### src/rtl/cmp_sort_pkg.sv
// Shared types and defaults for the comparator-based block sorter.
// Imported by the sequencer and its magnitude comparator core.
package cmp_sort_pkg;

    localparam int W_DEF = 4;
    localparam int N_DEF = 8;

    typedef enum logic [1:0] {
        ST_LOAD  = 2'd0,
        ST_SORT  = 2'd1,
        ST_DRAIN = 2'd2
    } state_e;

endpackage

### src/rtl/cmp_mag_core.sv
// Combinational W-bit magnitude comparator; exactly one output is high.
module cmp_mag_core
    import cmp_sort_pkg::*;
#(
    parameter int W = W_DEF
) (
    input  logic [W-1:0] a,
    input  logic [W-1:0] b,
    output logic         a_grt_b,
    output logic         a_less_b,
    output logic         a_eq_b
);

    always_comb begin
        a_grt_b  = (a > b);
        a_less_b = (a < b);
        a_eq_b   = (a == b);
    end

endmodule

### src/rtl/cmp_sort_ctrl.sv
// Loads N words, bubble-sorts them in place with one shared comparator,
// then streams the sorted block out with a last marker.
module cmp_sort_ctrl
    import cmp_sort_pkg::*;
#(
    parameter int N      = N_DEF,
    parameter int W      = W_DEF,
    parameter bit ASCEND = 1'b1
) (
    input  logic         clk,
    input  logic         rst,
    input  logic         abort,
    input  logic         in_valid,
    output logic         in_ready,
    input  logic [W-1:0] in_data,
    output logic         out_valid,
    input  logic         out_ready,
    output logic [W-1:0] out_data,
    output logic         out_last,
    output logic         busy
);

    localparam int IW = $clog2(N);
    typedef logic [IW-1:0] idx_t;
    localparam idx_t LAST = idx_t'(N - 1);
    localparam idx_t LAST_PASS = idx_t'(N - 2);

    state_e       state_q, state_d;
    idx_t         wr_idx_q, wr_idx_d;
    idx_t         rd_idx_q, rd_idx_d;
    idx_t         i_q, i_d;
    idx_t         pass_q, pass_d;
    logic         swapped_q, swapped_d;
    logic         in_ready_q, in_ready_d;
    logic         out_valid_q, out_valid_d;
    logic         out_last_q, out_last_d;
    logic         busy_q, busy_d;
    logic [W-1:0] mem_q [N];
    logic [W-1:0] mem_d [N];

    idx_t         i_nx;
    logic [W-1:0] cmp_a, cmp_b;
    logic         a_grt_b, a_less_b, a_eq_b;
    logic         swap, swapped_now;

    assign i_nx  = i_q + 1'b1;
    assign cmp_a = mem_q[i_q];
    assign cmp_b = mem_q[i_nx];

    cmp_mag_core #(.W(W)) u_core (
        .a        (cmp_a),
        .b        (cmp_b),
        .a_grt_b  (a_grt_b),
        .a_less_b (a_less_b),
        .a_eq_b   (a_eq_b)
    );

    // Equal words never swap, keeping the sort stable.
    assign swap        = !a_eq_b && (ASCEND ? a_grt_b : a_less_b);
    assign swapped_now = swapped_q | swap;

    always_comb begin
        state_d   = state_q;
        wr_idx_d  = wr_idx_q;
        rd_idx_d  = rd_idx_q;
        i_d       = i_q;
        pass_d    = pass_q;
        swapped_d = swapped_q;
        mem_d     = mem_q;
        unique case (state_q)
            ST_LOAD: begin
                if (in_valid) begin
                    mem_d[wr_idx_q] = in_data;
                    wr_idx_d        = wr_idx_q + 1'b1;
                    if (wr_idx_q == LAST) begin
                        state_d   = ST_SORT;
                        wr_idx_d  = '0;
                        i_d       = '0;
                        pass_d    = '0;
                        swapped_d = 1'b0;
                    end
                end
            end
            ST_SORT: begin
                if (swap) begin
                    mem_d[i_q]  = cmp_b;
                    mem_d[i_nx] = cmp_a;
                end
                if (i_q == LAST_PASS - pass_q) begin
                    if (!swapped_now || pass_q == LAST_PASS) begin
                        state_d  = ST_DRAIN;
                        rd_idx_d = '0;
                    end else begin
                        i_d       = '0;
                        pass_d    = pass_q + 1'b1;
                        swapped_d = 1'b0;
                    end
                end else begin
                    i_d       = i_nx;
                    swapped_d = swapped_now;
                end
            end
            ST_DRAIN: begin
                if (out_ready) begin
                    if (rd_idx_q == LAST) begin
                        state_d  = ST_LOAD;
                        rd_idx_d = '0;
                        wr_idx_d = '0;
                    end else begin
                        rd_idx_d = rd_idx_q + 1'b1;
                    end
                end
            end
            default: state_d = ST_LOAD;
        endcase
        // Abort drops the block but leaves storage untouched.
        if (abort) begin
            state_d   = ST_LOAD;
            wr_idx_d  = '0;
            rd_idx_d  = '0;
            i_d       = '0;
            pass_d    = '0;
            swapped_d = 1'b0;
            mem_d     = mem_q;
        end
        in_ready_d  = (state_d == ST_LOAD);
        out_valid_d = (state_d == ST_DRAIN);
        out_last_d  = (state_d == ST_DRAIN) && (rd_idx_d == LAST);
        busy_d      = (state_d == ST_SORT);
    end

    always_ff @(posedge clk) begin
        if (rst) begin
            state_q     <= ST_LOAD;
            wr_idx_q    <= '0;
            rd_idx_q    <= '0;
            i_q         <= '0;
            pass_q      <= '0;
            swapped_q   <= 1'b0;
            in_ready_q  <= 1'b1;
            out_valid_q <= 1'b0;
            out_last_q  <= 1'b0;
            busy_q      <= 1'b0;
            for (int k = 0; k < N; k++) mem_q[k] <= '0;
        end else begin
            state_q     <= state_d;
            wr_idx_q    <= wr_idx_d;
            rd_idx_q    <= rd_idx_d;
            i_q         <= i_d;
            pass_q      <= pass_d;
            swapped_q   <= swapped_d;
            in_ready_q  <= in_ready_d;
            out_valid_q <= out_valid_d;
            out_last_q  <= out_last_d;
            busy_q      <= busy_d;
            mem_q       <= mem_d;
        end
    end

    assign in_ready  = in_ready_q;
    assign out_valid = out_valid_q;
    assign out_last  = out_last_q;
    assign busy      = busy_q;
    assign out_data  = mem_q[rd_idx_q];

endmodule

### config.mk
export PLATFORM = asap7
export DESIGN_NAME = cmp_sort_ctrl
export DESIGN_NICKNAME = d
export VERILOG_FILES = /design/src/rtl/cmp_sort_pkg.sv /design/src/rtl/cmp_mag_core.sv /design/src/rtl/cmp_sort_ctrl.sv
export SDC_FILE = /design/constraint.sdc
export NUM_CORES = 1
export LEC_CHECK = 0
export BUFFER_PORTS_ARGS = -buffer_cell BUFx2_ASAP7_75t_R
export CORE_MARGIN = 3
export CORE_UTILIZATION = 57
export CORNER = BC
export DETAILED_ROUTE_END_ITERATION = 8
export GPL_TIMING_DRIVEN = 0
export PLACE_DENSITY = 0.81
export SYNTH_ARGS = -nofsm -noshare
export SYNTH_HDL_FRONTEND = slang
export SYNTH_SLANG_ARGS = --single-unit
### constraint.sdc
# times in ps, capacitances in fF
create_clock -name clk -period 326 [get_ports clk]
set_clock_uncertainty 15 [all_clocks]
set_input_delay 32.6 -clock clk [delete_from_list [all_inputs] [get_ports clk]]
set_output_delay 32.6 -clock clk [all_outputs]
set_load 5 [all_outputs]
### asap7_excerpts/config.mk
# Excerpt of asap7/config.mk
# A value set with ?= is a default, which the design's own settings replace.
export DONT_USE_CELLS          = *x1p*_ASAP7* *xp*_ASAP7*
export DONT_USE_CELLS          += SDF* ICG*
export PLACE_DENSITY ?= 0.60
export MIN_ROUTING_LAYER       ?= M2
export MIN_CLK_ROUTING_LAYER   ?= M4
export MAX_ROUTING_LAYER       ?= M7
### asap7_excerpts/tech.lef
# Excerpt of asap7/lef/asap7_tech_1x_201209.lef
LAYER M2
  TYPE ROUTING ;
  DIRECTION HORIZONTAL ;
  WIDTH 0.018 ;
  PITCH 0.045 0.036 ;
END M2
LAYER M3
  TYPE ROUTING ;
  DIRECTION VERTICAL ;
  PITCH 0.036 ;
  WIDTH 0.018 ;
END M3
LAYER M4
  TYPE ROUTING ;
  DIRECTION HORIZONTAL ;
  PITCH 0.048 ;
  WIDTH 0.024 ;
END M4
LAYER M5
  TYPE ROUTING ;
  DIRECTION VERTICAL ;
  PITCH 0.048 ;
  WIDTH 0.024 ;
END M5
LAYER M6
  TYPE ROUTING ;
  DIRECTION HORIZONTAL ;
  PITCH 0.064 ;
  WIDTH 0.032 ;
END M6
LAYER M7
  TYPE ROUTING ;
  DIRECTION VERTICAL ;
  PITCH 0.064 ;
  WIDTH 0.032 ;
  TYPE ROUTING ;
  DIRECTION VERTICAL ;
END M7
# Excerpt of asap7/lef/asap7sc7p5t_28_R_1x_220121a.lef
SITE asap7sc7p5t
  CLASS CORE ;
  SIZE 0.054 BY 0.270 ;
END asap7sc7p5t
### asap7_excerpts/setRC.tcl
# Excerpt of asap7/setRC.tcl
# Resistance in kohm and capacitance in fF, per um of wire. Final timing uses extracted values instead.
set_layer_rc -layer M2 -resistance 4.62311E-02 -capacitance 1.84542E-01
set_layer_rc -layer M3 -resistance 3.63251E-02 -capacitance 1.53955E-01
set_layer_rc -layer M4 -resistance 2.03083E-02 -capacitance 1.89434E-01
set_layer_rc -layer M5 -resistance 1.93005E-02 -capacitance 1.71593E-01
set_layer_rc -layer M6 -resistance 1.18619E-02 -capacitance 1.76146E-01
set_layer_rc -layer M7 -resistance 1.25311E-02 -capacitance 1.47030E-01
set_wire_rc -signal -resistance 3.23151E-02 -capacitance 1.73323E-01
set_wire_rc -clock -resistance 5.13971E-02 -capacitance 1.44549E-01
### asap7_excerpts/cells.lib
/* An excerpt, not the whole library; the values are those that the flow read. Cells: for some kinds
   of gate, the type with the most total area after synthesis of the first run. It also covers part
   of the worst setup path after layout of the first run. Some of that path's arcs have their delay
   table, with only the index points near the path's slews and loads. Where several tables fit an
   arc's edges, the slowest sets its delay; tables that set no delay on this path are left out. The
   other tables are samples, cut to their first index points. Units and nominal conditions, the same
   in each file, are given once. Other cells, attributes and tables are omitted. */
/* asap7/lib/NLDM/asap7sc7p5t_AO_RVT_FF_nldm_211120.lib.gz */
library (asap7sc7p5t_AO_RVT_FF_nldm_211120) {
  delay_model : table_lookup;
  capacitive_load_unit (1,ff);
  leakage_power_unit : "1pW";
  time_unit : "1ps";
  voltage_unit : "1V";
  nom_temperature : 0;
  nom_voltage : 0.77;
  operating_conditions (PVT_0P77V_0C) {
    process : 1;
    temperature : 0;
    voltage : 0.77;
  }
  lu_table_template (delay_template_7x7_x1) {
    variable_1 : input_net_transition;
    variable_2 : total_output_net_capacitance;
  }
  cell (AO21x1_ASAP7_75t_R) {
    area : 0.08748;
    pin (Y) {
      direction : output;
      function : "(A1 * A2) + (B)";
      max_capacitance : 46.08;
      timing () {
        related_pin : "B";
        timing_sense : positive_unate;
        timing_type : combinational;
        when : "(!A1 * A2)";
        cell_fall (delay_template_7x7_x1) {
          index_1 ("5, 10");
          index_2 ("2.88, 5.76");
          values ( \
            "20.9613, 27.8794", \
            "22.0666, 28.9953" \
          );
        }
      }
    }
    pin (A1) {
      direction : input;
      capacitance : 0.620008;
      rise_capacitance : 0.620008;
      fall_capacitance : 0.611597;
    }
    pin (A2) {
      direction : input;
      capacitance : 0.634173;
      rise_capacitance : 0.634173;
      fall_capacitance : 0.634001;
    }
    pin (B) {
      direction : input;
      capacitance : 0.634463;
      rise_capacitance : 0.626818;
      fall_capacitance : 0.634463;
    }
  }
  cell (AOI211x1_ASAP7_75t_R) {
    area : 0.17496;
    leakage_power () {
      value : 49.4074;
    }
    pin (Y) {
      direction : output;
      function : "(!A1 * !B * !C) + (!A2 * !B * !C)";
      max_capacitance : 46.08;
    }
    pin (A1) {
      direction : input;
      capacitance : 0.91577;
      rise_capacitance : 0.9071;
      fall_capacitance : 0.91577;
    }
    pin (A2) {
      direction : input;
      capacitance : 0.997;
      rise_capacitance : 0.981187;
      fall_capacitance : 0.997;
    }
    pin (B) {
      direction : input;
      capacitance : 0.975073;
      rise_capacitance : 0.958762;
      fall_capacitance : 0.975073;
    }
    pin (C) {
      direction : input;
      capacitance : 1.05968;
      rise_capacitance : 1.05968;
      fall_capacitance : 1.05803;
    }
  }
  cell (AOI21x1_ASAP7_75t_R) {
    area : 0.11664;
    pin (Y) {
      direction : output;
      function : "(!A1 * !B) + (!A2 * !B)";
      max_capacitance : 23.04;
      timing () {
        related_pin : "B";
        timing_sense : negative_unate;
        timing_type : combinational;
        when : "(A1 * !A2)";
        cell_fall (delay_template_7x7_x1) {
          index_1 ("10, 20, 40");
          index_2 ("1.44, 2.88, 5.76");
          values ( \
            "8.12205, 10.7903, 15.9704", \
            "10.2935, 13.6661, 19.081", \
            "13.1575, 17.6704, 24.6527" \
          );
        }
      }
    }
    pin (A1) {
      direction : input;
      capacitance : 1.23979;
      rise_capacitance : 1.22328;
      fall_capacitance : 1.23979;
    }
    pin (A2) {
      direction : input;
      capacitance : 1.08977;
      rise_capacitance : 1.08884;
      fall_capacitance : 1.08977;
    }
    pin (B) {
      direction : input;
      capacitance : 1.24162;
      rise_capacitance : 1.24162;
      fall_capacitance : 1.23913;
    }
  }
}
/* asap7/lib/NLDM/asap7sc7p5t_INVBUF_RVT_FF_nldm_220122.lib.gz */
library (asap7sc7p5t_INVBUF_RVT_FF_nldm_211120) {
  lu_table_template (delay_template_7x7_x1) {
    variable_1 : input_net_transition;
    variable_2 : total_output_net_capacitance;
  }
  cell (BUFx2_ASAP7_75t_R) {
    area : 0.0729;
    pin (Y) {
      direction : output;
      function : "A";
      max_capacitance : 92.16;
      timing () {
        related_pin : "A";
        timing_sense : positive_unate;
        timing_type : combinational;
        cell_fall (delay_template_7x7_x1) {
          index_1 ("5, 10, 20");
          index_2 ("2.88, 5.76, 11.52, 23.04");
          values ( \
            "15.6055, 19.421, 26.363, 39.8217", \
            "17.2451, 21.0313, 27.9712, 41.4448", \
            "20.3794, 24.1683, 31.066, 44.5322" \
          );
        }
      }
    }
    pin (A) {
      direction : input;
      capacitance : 0.577042;
      rise_capacitance : 0.577042;
      fall_capacitance : 0.576706;
    }
  }
  cell (INVx2_ASAP7_75t_R) {
    area : 0.05832;
    pin (Y) {
      direction : output;
      function : "!A";
      max_capacitance : 92.16;
      timing () {
        related_pin : "A";
        timing_sense : negative_unate;
        timing_type : combinational;
        cell_fall (delay_template_7x7_x1) {
          index_1 ("20, 40");
          index_2 ("2.88, 5.76");
          values ( \
            "9.84565, 14.151", \
            "12.6278, 18.3764" \
          );
        }
      }
    }
    pin (A) {
      direction : input;
      capacitance : 1.32045;
      rise_capacitance : 1.31949;
      fall_capacitance : 1.32045;
    }
  }
}
/* asap7/lib/NLDM/asap7sc7p5t_OA_RVT_FF_nldm_211120.lib.gz */
library (asap7sc7p5t_OA_RVT_FF_nldm_211120) {
  lu_table_template (delay_template_7x7_x1) {
    variable_1 : input_net_transition;
    variable_2 : total_output_net_capacitance;
  }
  cell (OA211x2_ASAP7_75t_R) {
    area : 0.11664;
    leakage_power () {
      value : 109.87;
    }
    pin (Y) {
      direction : output;
      function : "(A1 * B * C) + (A2 * B * C)";
      max_capacitance : 92.16;
      timing () {
        related_pin : "C";
        timing_sense : positive_unate;
        timing_type : combinational;
        when : "(A1 * A2 * B)";
        cell_fall (delay_template_7x7_x1) {
          index_1 ("20, 40");
          index_2 ("1.44, 2.88, 5.76");
          values ( \
            "31.9513, 34.8739, 39.486", \
            "39.046, 41.9706, 46.5695" \
          );
        }
      }
    }
    pin (A1) {
      direction : input;
      capacitance : 0.541166;
      rise_capacitance : 0.536639;
      fall_capacitance : 0.541166;
    }
    pin (A2) {
      direction : input;
      capacitance : 0.570419;
      rise_capacitance : 0.570067;
      fall_capacitance : 0.570419;
    }
    pin (B) {
      direction : input;
      capacitance : 0.437017;
      rise_capacitance : 0.437017;
      fall_capacitance : 0.430291;
    }
    pin (C) {
      direction : input;
      capacitance : 0.447261;
      rise_capacitance : 0.447261;
      fall_capacitance : 0.439142;
    }
  }
}
/* asap7/lib/NLDM/asap7sc7p5t_SIMPLE_RVT_FF_nldm_211120.lib.gz */
library (asap7sc7p5t_SIMPLE_RVT_FF_nldm_250407) {
  lu_table_template (delay_template_7x7) {
    variable_1 : input_net_transition;
    variable_2 : total_output_net_capacitance;
  }
  cell (MAJx2_ASAP7_75t_R) {
    area : 0.13122;
    pin (Y) {
      direction : output;
      function : "(A * B) + (A * C) + (B * C)";
      max_capacitance : 92.16;
      timing () {
        related_pin : "B";
        timing_sense : positive_unate;
        timing_type : combinational;
        when : "(!A * C)";
        cell_rise (delay_template_7x7) {
          index_1 ("20, 40, 80");
          index_2 ("2.88, 5.76, 11.52");
          values ( \
            "25.1726, 29.6004, 37.6025", \
            "29.5589, 34.0505, 42.1241", \
            "35.3141, 39.7892, 47.8875" \
          );
        }
      }
    }
    pin (A) {
      direction : input;
      capacitance : 0.660089;
      rise_capacitance : 0.660089;
      fall_capacitance : 0.659783;
    }
    pin (B) {
      direction : input;
      capacitance : 1.2507;
      rise_capacitance : 1.23965;
      fall_capacitance : 1.2507;
    }
    pin (C) {
      direction : input;
      capacitance : 1.07706;
      rise_capacitance : 1.07451;
      fall_capacitance : 1.07706;
    }
  }
  cell (NAND2x1_ASAP7_75t_R) {
    area : 0.08748;
    cell_leakage_power : 73.0228;
    leakage_power () {
      value : 73.0228;
    }
    pin (Y) {
      direction : output;
      function : "(!A) + (!B)";
      max_capacitance : 46.08;
    }
    pin (A) {
      direction : input;
      capacitance : 1.07898;
      rise_capacitance : 1.07898;
      fall_capacitance : 1.04531;
    }
    pin (B) {
      direction : input;
      capacitance : 1.08055;
      rise_capacitance : 1.07894;
      fall_capacitance : 1.08055;
    }
  }
}
/* asap7/lib/NLDM/asap7sc7p5t_SEQ_RVT_FF_nldm_220123.lib */
library (asap7sc7p5t_SEQ_RVT_FF_nldm_220123) {
  lu_table_template (delay_template_7x7) {
    variable_1 : input_net_transition;
    variable_2 : total_output_net_capacitance;
  }
  power_lut_template (passive_power_template_7x1) {
    variable_1 : input_transition_time;
  }
  cell (DFFHQNx1_ASAP7_75t_R) {
    area : 0.2916;
    leakage_power () {
      value : 150.698;
    }
    pin (QN) {
      direction : output;
      function : "IQN";
      max_capacitance : 46.08;
    }
    pin (CLK) {
      direction : input;
      capacitance : 0.52201;
      rise_capacitance : 0.517449;
      fall_capacitance : 0.52201;
      internal_power () {
        when : "(!D * !QN)";
        fall_power (passive_power_template_7x1) {
          index_1 ("5, 10");
          values ( \
            "0.729938, 0.724046" \
          );
        }
      }
    }
    pin (D) {
      direction : input;
      capacitance : 0.62135;
      rise_capacitance : 0.62135;
      fall_capacitance : 0.619256;
    }
    ff (IQN,IQNN) {
      clocked_on : "CLK";
      next_state : "!D";
    }
  }
  cell (DFFHQNx2_ASAP7_75t_R) {
    area : 0.30618;
    pin (QN) {
      direction : output;
      function : "IQN";
      max_capacitance : 92.16;
      timing () {
        related_pin : "CLK";
        timing_sense : non_unate;
        timing_type : rising_edge;
        cell_rise (delay_template_7x7) {
          index_1 ("10, 20, 40");
          index_2 ("2.88, 5.76");
          values ( \
            "44.7913, 50.9558", \
            "47.3786, 53.5183", \
            "51.1412, 57.2802" \
          );
        }
      }
    }
    pin (CLK) {
      direction : input;
      capacitance : 0.521959;
      rise_capacitance : 0.517415;
      fall_capacitance : 0.521959;
    }
    pin (D) {
      direction : input;
      capacitance : 0.621553;
      rise_capacitance : 0.621553;
      fall_capacitance : 0.619432;
    }
    ff (IQN,IQNN) {
      clocked_on : "CLK";
      next_state : "!D";
    }
  }
}
* Use of the excerpt's cells after synthesis of the first run *
cells by type
  cell type         count  area of all instances (µm²)
  DFFHQNx1          49     14.288
  OA211x2           72     8.398
  AOI211x1          29     5.074
  NAND2x1           49     4.287
  AO21x1            41     3.587
  AOI21x1           21     2.449
  BUFx2             32     2.333
  MAJx2             1      0.131
  INVx2             2      0.117
  other types (27)  291    28.446
  all cells         587    69.109

* Cell delays on the worst setup path of the routed design of the first run *
Loads are pin plus wire capacitance. Wire resistance can move a delay away from a plain table lookup.

start of the path
  kind = register to register
  launch clock arrival = 43.9 ps

arc by arc
  cell type  timing arc  edge in and out  input wire delay (ps)  input slew (ps)  fanout  load (fF)  arc delay (ps)
  DFFHQNx2   CLK -> QN   rise -> rise     0.0                    20.6             3       4.41       50.6
  INVx2      A -> Y      rise -> fall     0.4                    25.8             6       4.94       13.4
  BUFx2      A -> Y      fall -> fall     0.8                    19.6             10      8.09       26.2
  OA211x2    C -> Y      fall -> fall     1.5                    25.1             1       0.77       32.4
  AO21x1     B -> Y      fall -> fall     0.1                    9.5              3       3.87       23.9
  OAI21x1    A2 -> Y     fall -> rise     0.8                    23.8             2       3.10       17.9
  MAJx2      B -> Y      rise -> rise     0.5                    27.5             6       7.39       32.7
  AOI21x1    B -> Y      rise -> fall     1.6                    28.7             5       5.15       19.9
  BUFx3      A -> Y      fall -> fall     0.5                    32.3             10      7.48       24.5
  OA211x2    A2 -> Y     fall -> fall     2.7                    19.4             1       1.40       26.3
  AOI211x1   B -> Y      fall -> rise     0.2                    11.0             1       0.72       10.7

end of the path
  data arrival time = 331.5 ps
  required time = 343.9 ps
  setup slack = 12.4 ps

==> out/metrics.yaml, run 1 <==
placement:
  dpl.hpwl_mm: 1.52
  routabilityCongestion: 0.683
  portBuffers: 13
  placedInstanceArea_um2: 72.3
worst_setup_path:
  critPathSlowestCell: "DFFHQNx2"
  cp.required_ps: 344
  cpLargestDelayFamily: "compound AO/OA/AOI/OAI gates"
  r2r_end: "mem_q[28]"
  path_class: "reg -> reg"
  worstPathArrival_ps: 331
  path_cells: "INVx2 > BUFx2 > OA211x2 > AO21x1 > OAI21x1 > MAJx2 > AOI21x1 > BUFx3 > OA211x2 > AOI211x1"
  endpoint_kind: "flip-flop"
  start_kind: "flip-flop"
  cp_num_buf_inv: 3
  r2r_slack_ps: 12
  rr_worst_depth: 10
  slowest_delay_ps: 51
  worstReg2RegStart: "i_q[1]"
  crit_top_cell: "OA211x2"
  path_max_fanout: 10
sta:
  min_period_over_period_pct: 96.2
  setup_tns_ps: 0
  slew_headroom_pct: 84.7
  maxSlewViolCount: 0
  worst_pin_slew_ps: 49.1
  setup_viol_count_final: 0
  fmax_mhz: 3190
  min_period_ps: 314
  rsz0062_at_grt: "no"
  hold_viol_final: 0
die:
  die_h_um: 17.0
  dieArea_um2: 289
  start_util_pct: 59.9
  core_area_um2: 115
  die_width_um: 17.0
  row_count: 39
  io_pins: 17
routing:
  ant_nets: 0
  wirelength_mm: 1.92
  drtPass1Iterations: 4
  wl_m2_um: 646
  wl_m3_um: 877
  vias: 6226
  vias_per_cell: 9.05
  wl_per_cell_um: 2.79
  wl_m4_um: 330
  drt_iter0_markers: 303
  drc_errors: 0
worst_hold_path:
  hold_end: "mem_q[11]"
  min_path_cells: 3
  hold_class: "in -> reg"
  hp-start: "rst"
global_route:
  grt_pass1_vias: 5375
  grt_pass1_wl_mm: 2.91
  overflow: 0
  grt_max_degree: 16
  grt_usage_pct: 7.81
synthesis:
  avgSynthCellArea_um2: 0.118
  synth_ff_type: "DFFHQNx1"
  ys_seq_elements: 49
  mappedNetlistArea_um2: 69.1
  synthCells: 587
  synth_cell_types: 36
  ys_async_sr_fraction_pct: 0
  synth_nets: 596
  yosysSeqAreaShare_pct: 20.7
  synth-warning-count: 1
final_layout:
  syn_to_final_growth_pct: 7.03
  fillers: 596
  diodes: 0
  design_area_um2: 74.0
  nNetsFinal: 618
  drive_gt1_share_pct: 37.5
cts:
  h-tree-depth: 2
  root_buffer: "BUFx4"
  numCtsBuffers: 5
  clk_latency_ps: 46
  clockBufferDepth: 2
  path_clk_slew_ps: 21
  post-cts-setup-buffers: 0
  cts_tree: "built"
  clock-sinks: 49
run_status:
  status: "finished, final reports clean"
power_and_ir_drop:
  ir_drop_uv: 3460
  powerDensity_nw_per_um2: 6920
  leakagePower_uw: 0.0534
run:
  cap_viol_max_count: 0
==> worst max path at each step <==
stage           start        end  slack, ps  depth (start not counted)
6_report       i_q[1]  mem_q[28]         12                         10
4_1_cts        i_q[1]  mem_q[28]         10                         10
5_1_grt        i_q[1]  mem_q[28]          7                         10
2_1_floorplan  i_q[1]  mem_q[28]         49                         10
3_3_place_gp   i_q[1]   mem_q[1]         14                         10
3_5_place_dp   i_q[1]   mem_q[1]         14                         10
==> registers in the layout, indices dropped and copies added, names as in the netlist, 2 cells and up <==
name	flops
i_q	3
mem_q	32
pass_q	3
state_q	2
rd_idx_q	3
wr_idx_q	3
==> synth_stat cells, types with 2 or more instances <==
cell type / number / area (µm²)
BUFx2: 32 / 2.33
AO21x1: 41 / 3.59
BUFx3: 7 / 0.612
AND3x1: 18 / 1.57
AND2x2: 22 / 1.92
AO22x1: 7 / 0.919
AOI21x1: 21 / 2.45
DFFHQNx1: 49 / 14.3
XNOR2x2: 3 / 0.481
OAI21x1: 8 / 0.933
XOR2x2: 3 / 0.481
OA211x2: 72 / 8.40
AOI22x1: 6 / 0.875
AO32x1: 21 / 2.45
BUFx6f: 4 / 0.583
OR2x2: 10 / 0.875
BUFx12f: 3 / 0.787
NAND2x1: 49 / 4.29
OR5x1: 2 / 0.233
AOI211x1: 29 / 5.07
NOR3x1: 2 / 0.321
AO211x2: 3 / 0.700
INVx2: 2 / 0.117
OR3x1: 16 / 1.40
AND4x1: 12 / 1.22
AOI221x1: 10 / 2.04
INVx1: 65 / 2.84
NOR2x1: 23 / 2.01
OA221x2: 2 / 0.467
OA21x2: 38 / 3.88
AO221x1: 2 / 0.292
==> per-stage QoR <==
step,power (µW),instances,hold slack [ps],setup WS [ps],utilization [%]
after global routing,520,688,2.31,7.10,64.1
after CTS,511,688,1.70,10.4,64.1
after detailed placement,318,678,25.0,13.8,62.7
after global placement,317,678,25.3,14.4,62.7
after floorplan,304,587,24.0,48.7,-
final,512,688,2.35,12.4,64.1
==> cell usage in the layout, fill, tap and decap left out, types with 4 or more instances in the layout <==
cell / Yosys / routed
OA211x2: 72 / 72
AND4x1: 12 / 12
OA21x2: 38 / 38
NAND2x1: 49 / 49
BUFx3: 7 / 8
AND2x2: 22 / 22
AOI211x1: 29 / 29
DFFHQNx1: 49 / 48
AO21x1: 41 / 41
AOI21x1: 21 / 21
AOI221x1: 10 / 10
NOR2x1: 23 / 23
BUFx4: 0 / 5
AOI22x1: 6 / 6
INVx1: 65 / 65
BUFx6f: 4 / 4
OR2x2: 10 / 10
OR3x1: 16 / 16
BUFx2: 32 / 47
AND3x1: 18 / 18
OAI21x1: 8 / 8
AO22x1: 7 / 7
AO32x1: 21 / 21
==> cell type report <==
type	instances	area (µm²)	area share, %
Buffer	46	4.33	5.85
Clock buffer	8	1.46	1.97
Inverter	67	2.96	4.00
Multi-Input combinational cell	425	47.5	64.3
Sequential cell	49	14.3	19.3
Tap cell	78	2.27	3.08
Timing Repair Buffer	15	1.09	1.48
==> worst min-delay path: stages <==
cell and delay (ps):
BUFx2 10, BUFx2 20, AOI221x1 11
==> power by group <==
group | internal (µW) | switching, µW | total (µW)
Combinational | 31.4 | 47.0 | 78.5
Sequential | 228 | 4.08 | 232
Clock | 122 | 79.1 | 201
Total | 381 | 130 | 512
==> logic make-up after synthesis <==
group | count (synthesis) | share of synthesized area, %
XOR/XNOR | 6 | 1.39
flip-flops | 49 | 20.7
buffers and inverters | 113 | 10.5
AO/OA/AOI/OAI | 263 | 47.0
adder cells (fa/ha/maj) | 1 | 0.190
AND/OR/NAND/NOR | 155 | 20.3
==> per-layer routing <==
layer	part of all wire (%)	track usage [%]	vias up
M1	-	-	2212
M4	17	3.07	90
M2	34	18.1	3252
M3	46	14.9	660
M6	0.42	0	0
M7	0	0	-
M5	3.1	1.69	12
==> repair_timing <==
action,CTS,global route
setup endpoints to repair,0,18
hold endpoints to repair,4,0
resized for setup,0,2
hold buffers,2,0
Note: power is estimated with default switching activity, not from simulation.
==> inputs of run 2 (changes only) <==
--- a/config.mk
+++ b/config.mk
@@ -7,11 +7,11 @@
 export LEC_CHECK = 0
 export BUFFER_PORTS_ARGS = -buffer_cell BUFx2_ASAP7_75t_R
 export CORE_MARGIN = 3
-export CORE_UTILIZATION = 57
+export CORE_UTILIZATION = 40
 export CORNER = BC
 export DETAILED_ROUTE_END_ITERATION = 8
 export GPL_TIMING_DRIVEN = 0
-export PLACE_DENSITY = 0.81
+export PLACE_DENSITY = 0.63
 export SYNTH_ARGS = -nofsm -noshare
 export SYNTH_HDL_FRONTEND = slang
 export SYNTH_SLANG_ARGS = --single-unit
==> constraint.sdc (replaced) <==
# times in ps, capacitances in fF
create_clock -name clk -period 326 [get_ports clk]
set_clock_uncertainty 15 [all_clocks]
set_input_delay 16.3 -clock clk [delete_from_list [all_inputs] [get_ports clk]]
set_output_delay 16.3 -clock clk [all_outputs]
set_load 5 [all_outputs]
==> out/metrics.yaml, run 2 (synthesis gave the netlist of run 1 again) <==
run_status:
  status: "finished, violations left"
  violations: "negative hold slack"
global_route:
  grt_pass1_wl_mm: 2.93  # +0.86%
  grt_max_degree: 17  # +1
  grt_pass1_vias: 5152  # -4.1%
  overflow: 0  # unchanged
  grt_usage_pct: 6.31  # -1.5 points
worst_setup_path:
  worstPathArrival_ps: 335  # +4 ps
  cp_num_buf_inv: 4  # +1
  critPathSlowestCell: "DFFHQNx2"
  r2r_slack_ps: 9  # -3 ps
  path_cells: "INVx2 > BUFx2 > BUFx3 > AOI221x1 > OA211x2 > AOI21x1 > AOI21x1 > BUFx3 > OA211x2 > AOI211x1"
  endpoint_kind: "flip-flop"
  cp.required_ps: 345  # about the same
  slowest_delay_ps: 53  # +2 ps
  cpLargestDelayFamily: "compound AO/OA/AOI/OAI gates"
  path_class: "reg -> reg"
  start_kind: "flip-flop"
  path_max_fanout: 10  # unchanged
sta:
  hold_slack_ps: -0.663  # -3.02 ps
  min_period_over_period_pct: 97.1  # +0.95 points
  fmax_mhz: 3160  # -0.98%
  maxSlewViolCount: 0  # unchanged
  setup_viol_count_final: 0  # unchanged
  setup_tns_ps: 0  # unchanged
  min_period_ps: 317  # +3.10 ps
  rsz0062_at_grt: "no"
  slew_headroom_pct: 84.0  # -0.70 points
  hold_viol_final: 1  # +1
  worst_pin_slew_ps: 51.3  # +2.23 ps
final_layout:
  final_common_cell: "OA211x2"
  drive_gt1_share_pct: 38.3  # +0.81 points
  largest_reg_flops: 32  # unchanged
  design_area_um2: 74.4  # +0.59%
  nNetsFinal: 626  # +1.3%
  stdcell_count: 712  # +3.5%
  diodes: 0  # unchanged
  syn_to_final_growth_pct: 7.66
  final_cell_mix: "72 x OA211x2, 65 x INVx1, 54 x BUFx2"
  largest_register: "mem_q"
  fillers: 875  # +47%
die:
  die_width_um: 19.1  # +13%
  row_count: 47  # +21%
  io_pins: 17  # unchanged
  dieArea_um2: 366  # +27%
  start_util_pct: 41.7  # -18 points
  core_area_um2: 166  # +44%
  die_h_um: 19.1  # +13%
power_and_ir_drop:
  pwr-share-comb_pct: 18.2  # +2.9 points
  ir_drop_uv: 2800  # -19%
  seqPwrFrac_pct: 51.7  # +6.4 points
  clockPowerShare_pct: 30.1  # -9.2 points
  internal-power_uw: 311  # -18%
  switching_share_pct: 30.6  # +5.2 points
  p_sw_uw: 137  # +5.5%
  powerDensity_nw_per_um2: 6020  # -13%
  leakagePower_uw: 0.0530  # -0.64%
placement:
  portBuffers: 13  # unchanged
  dp_cells: 694  # +2.4%
  routabilityCongestion: 0.618  # -9.6%
  dpl.hpwl_mm: 1.60  # +5.7%
  placedInstanceArea_um2: 72.8  # +0.64%
cts:
  clk_latency_ps: 47  # about the same
  path_clk_slew_ps: 23  # +2 ps
  clockBufferDepth: 2  # unchanged
  cts_tree: "built"
  numCtsBuffers: 5  # unchanged
  post-cts-setup-buffers: 0  # unchanged
  h-tree-depth: 2  # unchanged
  clock-sinks: 49  # unchanged
  root_buffer: "BUFx4"
routing:
  drt_iter0_markers: 242  # -20%
  wirelength_mm: 2.03  # +5.4%
  drtPass1Iterations: 4  # unchanged
  vias: 6154  # -1.2%
  vias_per_cell: 8.64  # -4.5%
  wl_per_cell_um: 2.85  # +1.9%
  drc_errors: 0  # unchanged
  ant_nets: 0  # unchanged
worst_hold_path:
  hold_class: "in -> reg"
run:
  cap_viol_max_count: 0  # unchanged
==> run 2: cell count changes in the layout (fill, tap and decap cells not counted) <==
| cell | change |
|---|---|
| BUFx4f | +1 |
| BUFx2 | +7 |
| INVx6 | +1 |
| INVx5 | +1 |
| BUFx24 | -2 |
==> run 2: per-layer routing <==
| metal | up-vias | track usage [%] | wire (µm) |
|---|---|---|---|
| M7 | - | 0 | 0 |
| M6 | 0 | 0 | 0 |
| M5 | 2 | 1.19 | 43 |
| M4 | 42 | 1.47 | 273 |
| M3 | 586 | 12.2 | 939 |
| M2 | 3296 | 15.5 | 769 |
| M1 | 2228 | - | - |
==> run 2: worst register-to-register path, stage delays in order, from the launching register on <==
cell and delay (ps):
DFFHQNx2 53, INVx2 16, BUFx2 27, BUFx3 27, AOI221x1 20, OA211x2 37, AOI21x1 22, AOI21x1 24
BUFx3 27, OA211x2 27, AOI211x1 11
==> run 2: cell type report <==
| class | count | area [µm²] | area share [%] |
|---|---|---|---|
| multi-input combinational | 425 | 47.5 | 63.9 |
| inverter | 67 | 2.96 | 3.98 |
| buffer | 46 | 4.33 | 5.82 |
| timing repair buffer | 23 | 1.68 | 2.25 |
| clock buffer | 6 | 0.627 | 0.843 |
| tap | 94 | 2.74 | 3.68 |
| clock inverter | 2 | 0.219 | 0.294 |
| sequential | 49 | 14.3 | 19.2 |
==> run 2: final timing paths <==
path,startpoint,end,cells after the start
worst max-delay path,i_q[1],mem_q[3],10
worst min-delay path,rst,mem_q[11],4
worst max register to register,i_q[1],mem_q[3],10
worst min register to register,mem_q[17],mem_q[17],1
==> run 2: what timing repair did <==
action / in CTS / in global routing
gates resized for setup: 0 / 2
endpoints found under the hold margin: 25 / 0
setup endpoints to repair: 0 / 22
hold buffers: 10 / 0
==> run 2: power groups by stage <==
stage	sequential, µW	combinational (µW)	clock [µW]
after global placement	241	77.3	0
final	232	81.4	135
after CTS	232	80.7	136
after detailed placement	241	77.7	0
after global routing	232	83.9	142
after floorplan	240	63.3	0
==> run 2: through the flow <==
step	utilization (%)	total power, µW	setup WS, ps
global placement	43.9	318	7.24
detailed placement	43.9	319	7.88
finish	44.9	448	9.32
global route	44.9	458	3.02
CTS	44.8	448	4.26
floorplan	-	304	48.7
==> inputs of run 3 (changes only) <==
--- a/config.mk
+++ b/config.mk
@@ -5,6 +5,7 @@
 export SDC_FILE = /design/constraint.sdc
 export NUM_CORES = 1
 export LEC_CHECK = 0
+export ABC_AREA = 1
 export BUFFER_PORTS_ARGS = -buffer_cell BUFx2_ASAP7_75t_R
 export CORE_MARGIN = 3
 export CORE_UTILIZATION = 40
==> out/metrics.yaml, run 3 <==
synthesis:
  avgSynthCellArea_um2: 0.113  # -4.2%
  ys_top_cells_by_count: "70 x NAND2x1, 65 x INVx1, 64 x NOR2x1"
  synth-warning-count: 1  # unchanged
  mappedNetlistArea_um2: 64.1  # -7.3%
  synthCells: 568  # -3.2%
  yosysMostFrequentCell: "NAND2x1"
  ys_seq_elements: 49  # unchanged
  synth_nets: 577  # -3.2%
  synth.top_cell.area_share_pct: 22.3  # +1.6 points
  synth_area_leader_cell: "DFFHQNx1"
  synth_ff_type: "DFFHQNx1"
  ys_async_sr_fraction_pct: 0  # unchanged
  ys_top_cells_by_area: "DFFHQNx1 22%, AO32x1 11%, NAND2x1 9.6%"
  yosysSeqAreaShare_pct: 22.3  # +1.6 points
  synth_cell_types: 30  # -17%
run_status:
  status: "finished, final reports clean"
sta:
  min_period_over_period_pct: 97.3  # +0.14 points
  setup_viol_count_final: 0  # unchanged
  setup_tns_ps: 0  # unchanged
  slew_headroom_pct: 80.6  # -3.3 points
  min_period_ps: 317  # +0.470 ps
  hold_viol_final: 0  # -1
  maxSlewViolCount: 0  # unchanged
  fmax_mhz: 3150  # -0.15%
  worst_pin_slew_ps: 62.0  # +10.7 ps
worst_setup_path:
  start_kind: "flip-flop"
  endpoint_kind: "flip-flop"
  cp_num_buf_inv: 2  # -2
  path_cells: "NOR2x2 > XOR2x2 > INVx4 > OAI21x1 > NAND2x2 > NOR2x1 > OAI21x1 > NAND2x1 > AOI21x1 > OAI21x1 > BUFx6f > NAND2x2 > AO21x1 > AND3x1"
  cp.required_ps: 349  # +4 ps
  critPathSlowestCell: "DFFHQNx2"
  path_max_fanout: 7  # -3
  path_class: "reg -> reg"
  crit_top_cell: "OAI21x1"
  cpLargestDelayFamily: "simple AND/OR/NAND/NOR gates"
  slowest_delay_ps: 57  # +4 ps
  worstPathArrival_ps: 340  # +4 ps
routing:
  wl_m4_um: 274  # +0.37%
  wirelength_mm: 1.89  # -6.8%
  ant_nets: 0  # unchanged
  drc_errors: 0  # unchanged
  drt_iter0_markers: 224  # -7.4%
  wl_per_cell_um: 2.61  # -8.4%
  vias_per_cell: 8.14  # -5.8%
  wl_m2_um: 677  # -12%
  drtPass1Iterations: 4  # unchanged
  vias: 5901  # -4.1%
  wl_m3_um: 878  # -6.5%
global_route:
  overflow: 0  # unchanged
  grt_pass1_wl_mm: 2.73  # -6.7%
  grt_usage_pct: 6.25  # -0.061 points
  grt_pass1_vias: 4938  # -4.2%
  grt_max_degree: 16  # -1
power_and_ir_drop:
  p_sw_uw: 121  # -12%
  leakagePower_uw: 0.0517  # -2.4%
  pwr-share-comb_pct: 15.0  # -3.2 points
  ir_drop_uv: 2460  # -12%
  clockPowerShare_pct: 33.0  # +2.9 points
  seqPwrFrac_pct: 52.0  # +0.3 points
  powerDensity_nw_per_um2: 6100  # +1.2%
  internal-power_uw: 325  # +4.6%
  switching_share_pct: 27.1  # -3.5 points
final_layout:
  syn_to_final_growth_pct: 14.2
  final_common_cell: "NAND2x1"
  diodes: 0  # unchanged
  largest_reg_flops: 32  # unchanged
  drive_gt1_share_pct: 31.3  # -7.0 points
  final_cell_mix: "68 x NAND2x1, 64 x INVx1, 62 x NOR2x1, 62 x AO32x1, 57 x AO21x1"
  design_area_um2: 73.2  # -1.7%
  largest_register: "mem_q"
  fillers: 797  # -8.9%
  nNetsFinal: 643  # +2.7%
die:
  die_h_um: 18.7  # -2.6%
  start_util_pct: 41.9  # +0.22 points
  dieArea_um2: 348  # -5.1%
  core_area_um2: 153  # -7.8%
  io_pins: 17  # unchanged
  die_width_um: 18.7  # -2.6%
  row_count: 45  # -4.3%
run:
  cap_viol_max_count: 0  # unchanged
cts:
  numCtsBuffers: 5  # unchanged
  clockBufferDepth: 2  # unchanged
  clk_latency_ps: 46  # about the same
  path_clk_slew_ps: 21  # -2 ps
  h-tree-depth: 2  # unchanged
  root_buffer: "BUFx4"
  clock-sinks: 49  # unchanged
  cts_tree: "built"
worst_hold_path:
  hold_class: "in -> reg"
placement:
  dpl.hpwl_mm: 1.42  # -11%
  placedInstanceArea_um2: 67.8  # -6.8%
  routabilityCongestion: 0.651  # +5.4%
  portBuffers: 16  # +3
run 3: changes by cell type after synthesis, moves of 12 or more:
| cell | previous run | this run |
|---|---|---|
| AO32x1 | 21 | 62 |
| NOR2x1 | 23 | 64 |
| OA211x2 | 72 | 35 |
| OA21x2 | 38 | 6 |
| AOI211x1 | 29 | 0 |
| NAND2x1 | 49 | 70 |
| OAI21x1 | 8 | 25 |
| AO21x1 | 41 | 57 |
| OR3x1 | 16 | 0 |
| NAND2x2 | 0 | 14 |
| AND4x1 | 12 | 0 |
run 3: kinds of logic after synthesis:
group	Yosys count	synth area share, %
compound gates	220	38.2
xor+xnor	6	1.50
simple gates	191	28.6
flops	49	22.3
buf+inv	102	9.38
run 3: worst paths after layout:
path / start / end / slack, ps / depth (start not counted)
setup / recovery: i_q[0] / pass_q[1] / 9 / 14
hold / removal: abort / rd_idx_q[1] / 1 / 5
setup reg to reg: i_q[0] / pass_q[1] / 9 / 14
hold reg to reg: swapped_q / swapped_q / 33 / 2
run 3: metal layers:
| metal | global-route usage (%) | vias to the layer above | share of wire (%) |
|---|---|---|---|
| M7 | 0 | - | 0 |
| M6 | 0 | 0 | 0 |
| M5 | 1.45 | 0 | 3.1 |
| M4 | 1.99 | 52 | 15 |
| M3 | 12.0 | 561 | 46 |
| M2 | 14.7 | 3141 | 36 |
| M1 | - | 2147 | - |
run 3: metrics by stage:
stage / util, % / hold slack, ps / instances / setup slack [ps] / total power [µW]
2_1_floorplan: - / 18.7 / 568 / 22.4 / 292
6_report: 47.9 / 1.09 / 725 / 8.85 / 446
4_1_cts: 45.8 / 0.180 / 696 / 0.263 / 446
5_1_grt: 47.9 / 0.0168 / 725 / -0.480 / 457
3_3_place_gp: 44.4 / 33.0 / 674 / -10.7 / 304
3_5_place_dp: 44.4 / 33.1 / 674 / -13.5 / 304
run 3: power by group through the flow:
stage	Sequential, µW	Combinational (µW)	Clock [µW]
6_report	232	66.7	147
5_1_grt	232	69.5	155
4_1_cts	232	65.3	148
3_5_place_dp	242	62.5	0
3_3_place_gp	242	62.0	0
2_1_floorplan	241	50.6	0
run 3: tightest hold or removal path, stage by stage:
cell and delay [ps]:
BUFx2 10, BUFx2 15, AO21x1 12, AOI21x1 7, AND2x2 14
run 3: what timing repair did:
action | 4_1_cts | 5_1_grt
endpoints found under the setup margin | 40 | 45
hold buffers | 10 | 0
setup buffers | 4 | 29
resized for setup | 6 | 12
pin swaps | 2 | 18
cloned | 0 | 1
hold endpoints to repair | 38 | 0
run 3: layout make-up:
cell class	instances	area [µm²]	area share, %
inverter	68	3.11	4.24
timing repair buffer	60	5.09	6.95
clock buffer	7	0.860	1.18
buffer	33	3.09	4.22
multi-input combinational	417	44.0	60.1
sequential	49	14.3	19.5
clock inverter	1	0.102	0.139
tap	90	2.62	3.59
